## src/rtl/store_buffer.sv

```systemverilog
// Posted-write buffer between the MEM stage and data_mem: stores queue in a small FIFO and retire
// in the background; loads drain the FIFO, then run one read transaction (strict program order).
module store_buffer #(
  parameter int unsigned DEPTH = 4,
  parameter int unsigned PTR_W = 2
) (
  input  logic        clk,
  input  logic        reset,
  input  logic [31:0] cpu_addr,
  input  logic [31:0] cpu_write_data,
  input  logic        cpu_memwrite,
  input  logic        cpu_memread,
  input  logic [3:0]  cpu_sign_mask,
  output logic [31:0] cpu_read_data,
  output logic        cpu_stall,
  output logic [31:0] mem_addr,
  output logic [31:0] mem_write_data,
  output logic        mem_memwrite,
  output logic        mem_memread,
  output logic [3:0]  mem_sign_mask,
  input  logic [31:0] mem_read_data,
  input  logic        mem_clk_stall
);

  typedef struct packed {
    logic [31:0] addr;
    logic [31:0] data;
    logic [3:0]  mask;
  } entry_t;

  typedef enum logic [2:0] {RST_WAIT, IDLE, ST_HI, ST_LO, LD_HI, LD_LO, LD_DONE} state_t;

  state_t           state, state_d;
  entry_t           fifo [DEPTH];
  entry_t           head;
  logic [PTR_W-1:0] wr_ptr, rd_ptr;
  logic [PTR_W:0]   count;
  logic             full, stall_load, push, pop;
  logic [31:0]      mem_addr_d, mem_write_data_d, cpu_read_data_d;
  logic [3:0]       mem_sign_mask_d;
  logic             mem_memwrite_d, mem_memread_d;

  assign head       = fifo[rd_ptr];
  assign full       = (count == (PTR_W+1)'(DEPTH));
  assign stall_load = cpu_memread && (state != LD_DONE);
  assign cpu_stall  = (cpu_memwrite && full) || stall_load;
  // A simultaneous write+read request is handled as a load only.
  assign push       = cpu_memwrite && !cpu_memread && !full && !stall_load;

  always_ff @(posedge clk) begin
    if (reset) state <= RST_WAIT;
    else       state <= state_d;
  end

  always_comb begin
    state_d          = state;
    pop              = 1'b0;
    mem_addr_d       = mem_addr;
    mem_write_data_d = mem_write_data;
    mem_sign_mask_d  = mem_sign_mask;
    mem_memwrite_d   = 1'b0;
    mem_memread_d    = 1'b0;
    cpu_read_data_d  = cpu_read_data;
    case (state)
      RST_WAIT: if (!mem_clk_stall) state_d = IDLE;
      IDLE: begin
        // Queued stores win over a pending load: drain before load.
        if (count != '0) begin
          mem_addr_d       = head.addr;
          mem_write_data_d = head.data;
          mem_sign_mask_d  = head.mask;
          mem_memwrite_d   = 1'b1;
          pop              = 1'b1;
          state_d          = ST_HI;
        end else if (cpu_memread) begin
          mem_addr_d      = cpu_addr;
          mem_sign_mask_d = cpu_sign_mask;
          mem_memread_d   = 1'b1;
          state_d         = LD_HI;
        end
      end
      ST_HI:   if (mem_clk_stall) state_d = ST_LO;
      ST_LO:   if (!mem_clk_stall) state_d = IDLE;
      LD_HI:   if (mem_clk_stall) state_d = LD_LO;
      LD_LO: begin
        if (!mem_clk_stall) begin
          cpu_read_data_d = mem_read_data;
          state_d         = LD_DONE;
        end
      end
      LD_DONE: state_d = IDLE;
      default: state_d = RST_WAIT;
    endcase
  end

  always_ff @(posedge clk) begin
    if (push) fifo[wr_ptr] <= '{addr: cpu_addr, data: cpu_write_data, mask: cpu_sign_mask};
  end

  always_ff @(posedge clk) begin
    if (reset) begin
      wr_ptr         <= '0;
      rd_ptr         <= '0;
      count          <= '0;
      mem_addr       <= '0;
      mem_write_data <= '0;
      mem_sign_mask  <= '0;
      mem_memwrite   <= 1'b0;
      mem_memread    <= 1'b0;
      cpu_read_data  <= '0;
    end else begin
      mem_addr       <= mem_addr_d;
      mem_write_data <= mem_write_data_d;
      mem_sign_mask  <= mem_sign_mask_d;
      mem_memwrite   <= mem_memwrite_d;
      mem_memread    <= mem_memread_d;
      cpu_read_data  <= cpu_read_data_d;
      if (push) wr_ptr <= wr_ptr + PTR_W'(1);
      if (pop)  rd_ptr <= rd_ptr + PTR_W'(1);
      case ({push, pop})
        2'b10:   count <= count + (PTR_W+1)'(1);
        2'b01:   count <= count - (PTR_W+1)'(1);
        default: count <= count;
      endcase
    end
  end

endmodule

```

## config.mk

```make
export PLATFORM = ihp-sg13g2
export DESIGN_NAME = store_buffer
export DESIGN_NICKNAME = d
export VERILOG_FILES = /design/src/rtl/store_buffer.sv
export SDC_FILE = /design/constraint.sdc
export NUM_CORES = 1
export LEC_CHECK = 0
export ABC_AREA = 0
export BUFFER_PORTS_ARGS = -buffer_cell sg13g2_buf_4
export CORE_MARGIN = 20
export CORE_UTILIZATION = 53
export CTS_BUF_LIST = sg13g2_buf_4
export CTS_CLUSTER_SIZE = 5
export DETAILED_ROUTE_END_ITERATION = 16
export GPL_TIMING_DRIVEN = 0
export HOLD_SLACK_MARGIN = 0.02
export PLACE_DENSITY_LB_ADDON = 0.1
export SYNTH_ARGS = -nofsm -noshare
export SYNTH_HDL_FRONTEND = slang
export SYNTH_SLANG_ARGS = --single-unit
```

## constraint.sdc

```tcl
create_clock -name clk -period 1.35 [get_ports clk]
set_clock_uncertainty 0.05 [all_clocks]
set_input_delay 0.2025 -clock clk [delete_from_list [all_inputs] [get_ports clk]]
set_output_delay 0.2025 -clock clk [all_outputs]
set_load 0.005 [all_outputs]
```

# [Yosys cells after proc, flatten, opt, wreduce, memory -nomap -nowiden]
# Memories as Yosys holds them, arrays and structs flattened. A register that Yosys moved wholly into a read port is not among the register bits.
# Index checks and enable logic that the tools add are counted.
[word_totals] regBits=112 latch_bits=0 ramBits=272 rom_bits=0 input_bits=105 out_inout_bits=103 elab_cells=70 memories=1
[op_classes] addsub=4 mul=0 div_mod_pow=0 n_lt_le_gt_ge=0 eq_ne=15 shift=0 n_mux=19 bitwise=2 n_reduce_logical=19
[memory_table] name="fifo" depth=4 word_bits=68 read_ports=1 rd_clocked_by_memory_dff=1 wr=1 line_no="34" text="entry_t fifo [DEPTH];"
[op_table] op="32-bit two-way mux" n=2
[op_table] op="3-bit two-way mux" n=6
[op_table] op="3-bit one-hot mux with 6 select lines" n=1
[op_table] op="3-bit equality test (second input constant)" n=4
[op_table] op="4-bit two-way mux" n=2
[op_table] op="2-bit inequality test (second input constant)" n=4
[op_table] op="3-bit by 2-bit equality test with 1-bit output (second input constant)" n=2
[op_table] op="3-bit inequality test (second input constant)" n=2
[op_table] op="3-bit one-hot mux with 2 select lines" n=1
[op_table] op="2-bit AND reduction" n=3
[op_table] op="1-bit logical AND" n=5
[op_table] op="1-bit two-way mux" n=5
[op_table] op="5-bit AND reduction" n=1
[op_table] op="2-bit by 1-bit adder with 2-bit output (second input constant)" n=2
[op_table] op="2-bit two-way mux" n=2
[op_table] op="2-bit nonzero test" n=2
[op_table] op="3-bit by 1-bit adder with 3-bit output (second input constant)" n=1
[op_table] op="3-bit by 1-bit equality test with 1-bit output (second input constant)" n=1
[op_table] op="1-bit zero test" n=3
[op_table] op="3-bit zero test" n=1
[op_table] op="3-bit nonzero test" n=1
[op_table] op="3-bit OR reduction" n=1
[op_table] op="3-bit by 1-bit subtractor with 3-bit output (second input constant)" n=1
[op_table] op="2-bit by 1-bit equality test with 1-bit output (second input constant)" n=1
[op_table] op="other kinds (4)" n=5

# [Logic depth before layout (Yosys ltp)]
# Gate-level depths: netlist (run 1).
[logic_depth] ltp_word=6 ltp_mapped=9 mapped_depth_nobuf=4

# [Worst setup path before layout (run 1)]
# Ideal clock, no wire load.
[synth_path] path_kind="flip-flop to flip-flop" start="register count[0]" end="memory fifo[0][47] (netlist name)" arrival_ns=1.092 slack_ns=0.085 stages_incl_launch_ff=10 n_path_buf=5 period_less_slack_ns=1.265 cell_sequence="dfrbpq_1 > buf_16 > nand2b_2 > o21ai_1 > buf_4 > nand3b_1 > buf_8 > buf_16 > buf_16 > mux2_2"
[synth_via] elab_chain_len=6
[synth_rtl] element="start: declaration" line_no="37" text="logic [PTR_W:0] count;"
[synth_rtl] element="start signal: assignment" line_no="121" text="2'b10: count <= count + (PTR_W+1)'(1);"
[synth_rtl] element="start signal: assignment" line_no="122" text="2'b01: count <= count - (PTR_W+1)'(1);"
[synth_rtl] element="start signal: assignment" line_no="123" text="default: count <= count;"
[synth_rtl] element="3-bit equality test" line_no="44" text="assign full = (count == (PTR_W+1)'(DEPTH));"
[synth_rtl] element="1-bit zero test" line_no="48" text="assign push = cpu_memwrite && !cpu_memread && !full && !stall_load;"
[synth_rtl] element="1-bit logical AND (2 in series)" line_no="48"
[synth_rtl] element="1-bit two-way mux" line_no="97" text="if (push) fifo[wr_ptr] <= '{addr: cpu_addr, data: cpu_write_data, mask: cpu_sign_mask};"
[synth_rtl] element="1-bit two-way mux (not written as such)" line_no="97"
[synth_rtl] element="end: declaration" line_no="34"
# No other way between the ends.

# [Worst setup path in the final report (run 1)]
[layout_path] start="register state[1]" end="output cpu_stall"
[layout_via] elab_chain_len=3
[layout_rtl] element="start: declaration" line_no="33" text="state_t state, state_d;"
[layout_rtl] element="start signal: assignment" line_no="52" text="else state <= state_d;"
[layout_rtl] element="3-bit inequality test" line_no="45" text="assign stall_load = cpu_memread && (state != LD_DONE);"
[layout_rtl] element="1-bit logical AND" line_no="45"
[layout_rtl] element="1-bit logical OR" line_no="46" text="assign cpu_stall = (cpu_memwrite && full) || stall_load;"
[layout_rtl] element="end: declaration" line_no="15" text="output logic cpu_stall,"
# No other way between the ends.

==> impl_metrics.env, run 1 <==
export IMPL_drv_fanout=1
export IMPL_grt_setup_unrepaired="yes"
export IMPL_synth_top_area_frac=0.598
export IMPL_ant_nets=0
export IMPL_cts_sinks=386
export IMPL_grt_pass1_wl_mm=100
export IMPL_maxSlewHeadroom=0.877
export IMPL_max_cap_viol_count=0
export IMPL_dp_cells=1916
export IMPL_finalNetCount=2281
export IMPL_finalCritPeriodShare=1.05
export IMPL_gr_total_overflow=0
export IMPL_yosysWarningCount=1
export IMPL_clockRootBuffer="buf_4"
export IMPL_htreeDepth=4
export IMPL_dr_pass1_iters=4
export IMPL_clk_path_buf_depth=3
export IMPL_rrSetupSlack_ns=-0.01
export IMPL_hold_viol=0
export IMPL_portBuffers=205
export IMPL_peakVddDrop_uv=11100
export IMPL_wl_per_cell_um=31.2
export IMPL_fin_crit_ns=1.42
export IMPL_vias_per_cell=5.58
export IMPL_synth_common_cells="dfrbpq_1, mux2_1, nand2_1"
export IMPL_cts_buffers=95
export IMPL_syn_avg_cell_area_sq_um=25.5
export IMPL_synth_most_common_cell="dfrbpq_1"
export IMPL_violations="max-fanout violations, negative setup slack"
export IMPL_hp_class="in2reg"
export IMPL_drive_above_1_share=0.251
export IMPL_ys_seq_area_frac=0.598
export IMPL_stdcell_count=2178
export IMPL_drt_iter0_drc=457
export IMPL_worst_hold_slack_ns=0.0508
export IMPL_core_area_sq_um=58100
export IMPL_ys_ff_latch=386
export IMPL_final_util=0.761
export IMPL_ios=208
export IMPL_endpoint_kind="primary output"
export IMPL_worstPathRequired_ns=1.10
export IMPL_track_usage=0.108
export IMPL_grt_pass1_vias=13207
export IMPL_row_count=63
export IMPL_nWellTaps=0
export IMPL_synth_distinct_cells=33
export IMPL_final_setup_worst_slack_ns=-0.0711
export IMPL_via_count=12163
export IMPL_area_growth_pct=39.6
export IMPL_grt_max_degree=17
export IMPL_antenna_cells=0
export IMPL_pwr_density_cell_nw_per_um2=637
export IMPL_syn_area_sq_um=31600
export IMPL_outcome="finished with violations"
export IMPL_clkTransAtPathRegs_ns=0.04
export IMPL_fill_cells=2153
export IMPL_crit_type="reg2out"
export IMPL_antenna_found_initial=0
export IMPL_die_h_um=284
export IMPL_total_leakage_power_nw=1280
export IMPL_worst_path_max_fanout=3
export IMPL_place_gp_congestion=0.563
export IMPL_drc_errors=0
export IMPL_die_x_um=284
export IMPL_hpwlAfterDp_mm=48.4
export IMPL_cts_tree="built"
export IMPL_syn_inst=1241
export IMPL_finalWirelength_mm=68.0
export IMPL_slew_viol_final=0
export IMPL_setup_viol=4
export IMPL_ys_flop_type="dfrbpq_1"
export IMPL_timing_fmax_mhz=704
export IMPL_die_area_sq_um=80900
export IMPL_yosysTopAreaCell="dfrbpq_1"
export IMPL_start_util=0.545
export IMPL_start_kind="register"
export IMPL_clk_latency_ns=0.44
export IMPL_tightestPinTransition_ns=0.309
export IMPL_arrival_ns=1.17
export IMPL_ys_top_cells_by_area="dfrbpq_1, mux2_1, mux4_1"
-- stage by stage --
stage	setup WS, ns	instance area (sq um)	power (mW)	TNS, ns
global placement	-0.0797	37400	21.8	-1.20
CTS	-0.138	43100	27.8	-3.36
global route	-0.149	44200	29.0	-2.19
finish	-0.0711	44200	28.2	-0.0934
detailed placement	-0.930	38000	22.0	-163.09
floorplan	0.0846	34400	20.8	0
-- cell families (layout without fill, tap and decap cells) --
| family | count (synthesis) | count (layout) | synth area share |
|---|---|---|---|
| other | 1 | 386 | 0.000229 |
| DFF | 386 | 386 | 0.598 |
| buffers and inverters | 144 | 696 | 0.0574 |
| and+or+nand+nor | 215 | 215 | 0.0540 |
| muxes | 341 | 341 | 0.240 |
| xor gates and xnor gates | 3 | 3 | 0.00138 |
| AOI/OAI and AO/OA | 151 | 151 | 0.0498 |
-- where the power goes --
group	switching [mW]	internal, mW
sequential	0.671	18.0
combinational	1.43	2.65
clock	2.81	2.63
-- worst max-delay path: stages (launching register included) --
cell	delay [ns]
dfrbpq_2	0.20
buf_8	0.08
nand2b_1	0.07
or2_1	0.13
a22oi_1	0.10
inv_2	0.07
buf_8	0.08
-- state kept, by name, summed over array words and instances (netlist names), named ones only --
| register | cells |
|---|---|
| cpu_read_data | 32 |
| mem_memwrite | 1 |
| rd_ptr | 2 |
| mem_memread | 1 |
| count | 3 |
| mem_addr | 32 |
| mem_write_data | 32 |
| wr_ptr | 2 |
| fifo | 272 |
| state | 3 |
| mem_sign_mask | 4 |
-- path summary, 6_finish.rpt --
| kind | from | endpoint | cells past startpoint |
|---|---|---|---|
| hold / removal | cpu_memwrite | count[2] | 5 |
| setup reg to reg | count[2] | mem_sign_mask[1] | 12 |
| setup / recovery | state[1] | cpu_stall | 6 |
| hold reg to reg | cpu_read_data[10] | cpu_read_data[10] | 2 |
-- layout make-up --
type,count,area (sq um),area share
sequential,386,18900,0.428
multi-input combinational,710,11100,0.251
timing repair buffer,462,7880,0.178
tie,386,2800,0.0634
buffer,92,1820,0.0412
clock buffer,97,1410,0.0319
inverter,43,240,0.00542
clock inverter,2,16.3,0.000370
-- routing by layer --
layer / GRT usage / vias to the layer above / wire, um
Metal5: 0 / - / 0
Metal4: 0.00192 / 0 / 1450
Metal3: 0.179 / 189 / 31300
Metal2: 0.258 / 5642 / 35300
Metal1: - / 6332 / -
-- timing repair --
item	CTS	global route
setup endpoints to repair	368	315
endpoints found under the hold margin	344	0
hold buffers	103	0
setup buffers	41	32
resized for setup	227	116
pin swaps	10	40
-- cell usage in the layout, fill, tap and decap left out, drive strengths merged --
master	n
nand3b	4
nor3	6
or2	1
o21ai	6
mux4	68
a22oi	2
a21oi	106
dlygate4sd3	103
tiehi	386
nand3	7
and3	1
xnor2	3
nor2b	3
or3	4
nor2	10
dfrbpq	386
nor4	4
inv	45
mux2	273
or4	1
nand2	166
a221oi	37
nand2b	8
buf	548
Power figures use the tool's default switching activity.
==> run 2: changes to the inputs <==
--- a/config.mk
+++ b/config.mk
@@ -7,6 +7,7 @@
 export LEC_CHECK = 0
 export ABC_AREA = 0
 export BUFFER_PORTS_ARGS = -buffer_cell sg13g2_buf_4
+export CORE_ASPECT_RATIO = 0.6
 export CORE_MARGIN = 20
 export CORE_UTILIZATION = 53
 export CTS_BUF_LIST = sg13g2_buf_4
==> run 2 against run 1 <==
  * The flow still finishes with violations (max-fanout violations, negative setup slack)
  * Cell area about the same
  * Combinational power about the same
  * Via count fell by 0.84%
  * Non-clock buffer count increased by 12
  * Register-to-register slack worse by 0.05 ns
  * Largest cell class unchanged
  * Largest power group unchanged
  * Highest routed layer unchanged
==> impl_metrics.env, run 2 (synthesis results as in run 1) <==
export IMPL_post_dp_cell_area_sq_um=38000
export IMPL_drc_errors=0
export IMPL_crit_type="reg2out"
export IMPL_ant_nets=0
export IMPL_start_kind="register"
export IMPL_rrSetupSlack_ns=-0.06
export IMPL_cts_tree="built"
export IMPL_drive_above_1_share=0.247
export IMPL_layout_common_cells="tiehi, dfrbpq_1, buf_4, mux2_1, nand2_1"
export IMPL_total_leakage_power_nw=1290
export IMPL_stdcell_area_sq_um=44200
export IMPL_final_common_cell="tiehi"
export IMPL_endpoint_kind="primary output"
export IMPL_wl_per_cell_um=30.8
export IMPL_pwr_density_cell_nw_per_um2=637
export IMPL_finalWirelength_mm=67.5
export IMPL_worstPathRequired_ns=1.10
export IMPL_track_usage=0.106
export IMPL_place_gp_congestion=0.546
export IMPL_hold_viol=0
export IMPL_grt_pass1_wl_mm=100
export IMPL_total_power_mw=28.1
export IMPL_finalCritPeriodShare=1.09
export IMPL_htreeDepth=4
export IMPL_maxSlewHeadroom=0.892
export IMPL_dr_pass1_iters=4
export IMPL_tightestPinTransition_ns=0.271
export IMPL_final_setup_worst_slack_ns=-0.122
export IMPL_clk_latency_ns=0.46
export IMPL_row_count=49
export IMPL_fin_crit_ns=1.47
export IMPL_via_count=12061
export IMPL_violations="max-fanout violations, negative setup slack"
export IMPL_hpwlAfterDp_mm=49.0
export IMPL_peakVddDrop_uv=13000
export IMPL_arrival_ns=1.22
export IMPL_vias_per_cell=5.51
export IMPL_clk_path_buf_depth=3
export IMPL_ios=208
export IMPL_core_area_sq_um=58300
export IMPL_r2r_end="fifo[0][53]"
export IMPL_clkTransAtPathRegs_ns=0.04
export IMPL_grt_setup_unrepaired="yes"
export IMPL_hp_class="in2reg"
export IMPL_timing_fmax_mhz=679
export IMPL_hold_depth=5
export IMPL_die_h_um=229
export IMPL_finalNetCount=2293
export IMPL_setup_viol=44
export IMPL_grt_max_degree=17
export IMPL_worstReg2RegStart="count[2]"
export IMPL_max_cap_viol_count=0
export IMPL_start_util=0.543
export IMPL_antenna_found_initial=0
export IMPL_drv_fanout=1
export IMPL_antenna_cells=0
export IMPL_final_util=0.758
export IMPL_portBuffers=205
export IMPL_cts_buffers=95
export IMPL_top_register="fifo"
export IMPL_clockRootBuffer="buf_4"
export IMPL_nWellTaps=0
export IMPL_hold_path_startpoint="cpu_memread"
export IMPL_die_x_um=355
export IMPL_r2r_cells=11
export IMPL_cts_sinks=386
export IMPL_grt_pass1_vias=13280
export IMPL_die_area_sq_um=81500
export IMPL_min_to="count[2]"
export IMPL_outcome="finished with violations"
export IMPL_worst_path_max_fanout=2
export IMPL_drt_iter0_drc=498
export IMPL_area_growth_pct=39.6
export IMPL_slew_viol_final=0
export IMPL_gr_total_overflow=0
export IMPL_largest_register_ffs=272
-- run 2: changes by cell type in the layout (fill, tap and decap cells not counted) --
cell	change
a21oi_1	+21
nand2_1	-10
nand2b_1	-2
nand2_2	+10
buf_8	+10
nand2b_2	+2
buf_4	-14
buf_2	+10
dlygate4sd3_1	+3
buf_16	-3
buf_1	+6
a21oi_2	-21
-- run 2: cell type report --
cell class              count  area (sq um)
flip-flops and latches    386         18900
clock inverters             2          16.3
fillers                  2225         14100
repair buffers            471          7870
multi-input cells         710         11000
plain buffers              95          1910
tie cells                 386          2800
inverters                  43           240
clock buffers              97          1410
-- run 2: layer usage --
| metal | global-route usage | up-vias | wire, um |
|---|---|---|---|
| Metal1 | - | 6349 | - |
| Metal5 | 0 | - | 0 |
| Metal2 | 0.238 | 5542 | 33600 |
| Metal3 | 0.192 | 170 | 32800 |
| Metal4 | 0 | 0 | 978 |
-- run 2: report_power, final --
| part | switching [mW] | internal [mW] |
|---|---|---|
| clock network | 2.80 | 2.64 |
| logic | 1.45 | 2.61 |
| registers | 0.675 | 18.0 |
| total | 4.93 | 23.2 |
-- run 2: timing repair --
action / in CTS / in global routing
endpoints found under the setup margin: 368 / 321
pin swaps: 13 / 25
hold buffers: 106 / 0
setup buffers: 42 / 37
gates resized for setup: 228 / 100
endpoints found under the hold margin: 346 / 0
-- run 2: per-stage QoR --
step                hold WS [ns]  setup slack, ns  TNS, ns  instances
CTS                       0.0409           -0.137    -3.71       2160
global route              0.0302           -0.245    -4.32       2190
detailed placement         0.242           -0.935  -155.98       1916
global placement           0.239          -0.0838   -0.573       1831
finish                    0.0635           -0.122   -0.962       2190
floorplan                  0.235           0.0846        0       1626
-- run 2: worst max path at each step --
stage,from,endpoint,slack [ns],cells after the start
final,state[1],cpu_stall,-0.12,7
after global routing,state[1],cpu_stall,-0.25,7
after CTS,state[1],cpu_stall,-0.14,7
after detailed placement,count[0],fifo[2][51],-0.93,12
after global placement,register,mem_write_data[2],-0.08,6
after floorplan,count[0],fifo[0][47],0.08,9
-- run 2: worst max-delay path, cell delays in order (launching register included) --
cell,delay [ns]
dfrbpq_2,0.20
buf_8,0.08
buf_16,0.06
nand2b_1,0.06
or2_1,0.11
a22oi_1,0.10
inv_2,0.07
buf_8,0.08
==> run 3: changes to the inputs <==
--- a/config.mk
+++ b/config.mk
@@ -15,7 +15,7 @@
 export DETAILED_ROUTE_END_ITERATION = 16
 export GPL_TIMING_DRIVEN = 0
 export HOLD_SLACK_MARGIN = 0.02
-export PLACE_DENSITY_LB_ADDON = 0.1
+export PLACE_DENSITY = 0.9
 export SYNTH_ARGS = -nofsm -noshare
 export SYNTH_HDL_FRONTEND = slang
 export SYNTH_SLANG_ARGS = --single-unit
==> run 3 against run 2 <==
  * The flow still finishes with violations (max-fanout violations, negative setup slack)
  * Sequential cell count unchanged
  * First-iteration DRC count up 83%
  * Power is 2.6% higher
  * Cell count grew 1.6%
  * Sequential power barely moved
  * Die area unchanged
  * Utilization up 3.1 points
  * Clock power grew 3%
  * Via count up 11%
  * Worst hold slack better by 0.0043 ns
  * Critical path type is now reg2reg
  * Critical endpoint is now mem_addr[24]
==> impl_metrics.env, run 3 (synthesis results as in run 1) <==
export IMPL_pwr_density_cell_nw_per_um2=628
export IMPL_largest_register_ffs=272
export IMPL_hold_viol=0
export IMPL_antenna_cells=0
export IMPL_portBuffers=205
export IMPL_drc_errors=0
export IMPL_slowest_stage="dfrbpq_2"
export IMPL_gr_total_overflow=0
export IMPL_final_common_cell="tiehi"
export IMPL_area_growth_pct=45.3
export IMPL_fill_cells=1870
export IMPL_track_usage=0.122
export IMPL_cts_sinks=386
export IMPL_clk_latency_ns=0.47
export IMPL_drv_fanout=1
export IMPL_vias_per_cell=6.03
export IMPL_slew_viol_final=0
export IMPL_dr_pass1_iters=5
export IMPL_grt_pass1_wl_mm=113
export IMPL_finalCritPeriodShare=1.12
export IMPL_htreeDepth=4
export IMPL_crit_type="reg2reg"
export IMPL_final_util=0.789
export IMPL_top_register="fifo"
export IMPL_outcome="finished with violations"
export IMPL_tightestPinTransition_ns=0.342
export IMPL_critPathMaxStageDelay_ns=0.23
export IMPL_max_cap_viol_count=0
export IMPL_finalNetCount=2329
export IMPL_clk_path_buf_depth=3
export IMPL_grt_pass1_vias=13816
export IMPL_cts_buffers=95
export IMPL_core_area_sq_um=58300
export IMPL_worst_hold_slack_ns=0.0678
export IMPL_start_util=0.543
export IMPL_drt_iter0_drc=913
export IMPL_stdcell_count=2226
export IMPL_ios=208
export IMPL_clkTransAtPathRegs_ns=0.04
export IMPL_total_power_mw=28.9
export IMPL_row_count=49
export IMPL_hpwlAfterDp_mm=51.3
export IMPL_rrSetupSlack_ns=-0.17
export IMPL_clockRootBuffer="buf_4"
export IMPL_worst_path_max_fanout=8
export IMPL_worstPathRequired_ns=1.59
export IMPL_peakVddDrop_uv=9920
export IMPL_endpoint_kind="register"
export IMPL_violations="max-fanout violations, negative setup slack"
export IMPL_stdcell_area_sq_um=46000
export IMPL_setup_viol=279
export IMPL_grt_max_degree=17
export IMPL_drive_above_1_share=0.269
export IMPL_nWellTaps=0
export IMPL_hp_class="in2reg"
export IMPL_arrival_ns=1.75
export IMPL_ant_nets=0
export IMPL_fin_crit_ns=1.52
export IMPL_finalWirelength_mm=82.2
export IMPL_final_setup_worst_slack_ns=-0.165
export IMPL_grt_setup_unrepaired="yes"
export IMPL_maxSlewHeadroom=0.864
export IMPL_die_h_um=229
export IMPL_critical_path_cell_chain="buf_1, buf_8, or3_2, buf_2, buf_4, buf_8, buf_4, buf_8, nand2_2, a221oi_1"
export IMPL_start_kind="register"
export IMPL_crit_path_frequent_cell="buf_8"
export IMPL_cp_num_buf_inv=7
export IMPL_die_area_sq_um=81500
export IMPL_layout_common_cells="tiehi, dfrbpq_1, buf_4, mux2_1, nand2_1"
export IMPL_post_dp_cell_area_sq_um=38000
export IMPL_via_count=13422
export IMPL_antenna_found_initial=0
export IMPL_place_gp_congestion=0.564
export IMPL_wl_per_cell_um=36.9
export IMPL_die_x_um=355
export IMPL_cts_tree="built"
export IMPL_timing_fmax_mhz=660
export IMPL_dp_cells=1916
export IMPL_cp_top_family="buffers and inverters"
export IMPL_total_leakage_power_nw=1270
-- run 3: cell types whose count changed in the layout (fill, tap and decap cells not counted), sizes merged --
cell and delta:
buf +36
-- run 3: metrics by stage --
step | setup WS [ns] | setup TNS, ns
after CTS | -0.167 | -8.19
after detailed placement | -0.951 | -165.01
after global routing | -0.215 | -39.14
final | -0.165 | -18.37
after floorplan | 0.0846 | 0
after global placement | -0.0643 | -0.723
-- run 3: repair_timing --
item	CTS	global route
resized for setup	298	161
hold endpoints to repair	347	1
pin swaps	45	34
hold buffers	105	1
setup buffers	69	59
endpoints found under the setup margin	368	347
-- run 3: final timing paths --
kind	startpoint	end	cells past startpoint
min	reset	mem_sign_mask[1]	3
min reg2reg	mem_write_data[4]	mem_write_data[4]	2
max	count[0]	mem_addr[24]	10
max reg2reg	count[0]	mem_addr[24]	10
-- run 3: final cells by class --
class	instances	area (sq um)	share of cell area
clock buffer	97	1410	0.0306
timing repair buffer	512	9400	0.204
buffer	90	2030	0.0441
inverter	43	240	0.00521
sequential	386	18900	0.411
tie	386	2800	0.0609
multi-input combinational	710	11200	0.243
clock inverter	2	16.3	0.000355
-- run 3: tightest hold or removal path, cell delays in order --
cell	delay, ns
buf_1	0.08
buf_1	0.19
a221oi_1	0.07
-- run 3: report_power, final --
group	switching, mW	internal [mW]
clock	2.98	2.64
combinational	1.71	2.82
sequential	0.769	18.0
total	5.46	23.4
-- run 3: layer usage --
layer / global-route usage / wire (um)
Metal2: 0.301 / 42500
Metal3: 0.191 / 34900
Metal4: 0.00758 / 4710
Metal5: 0 / 21
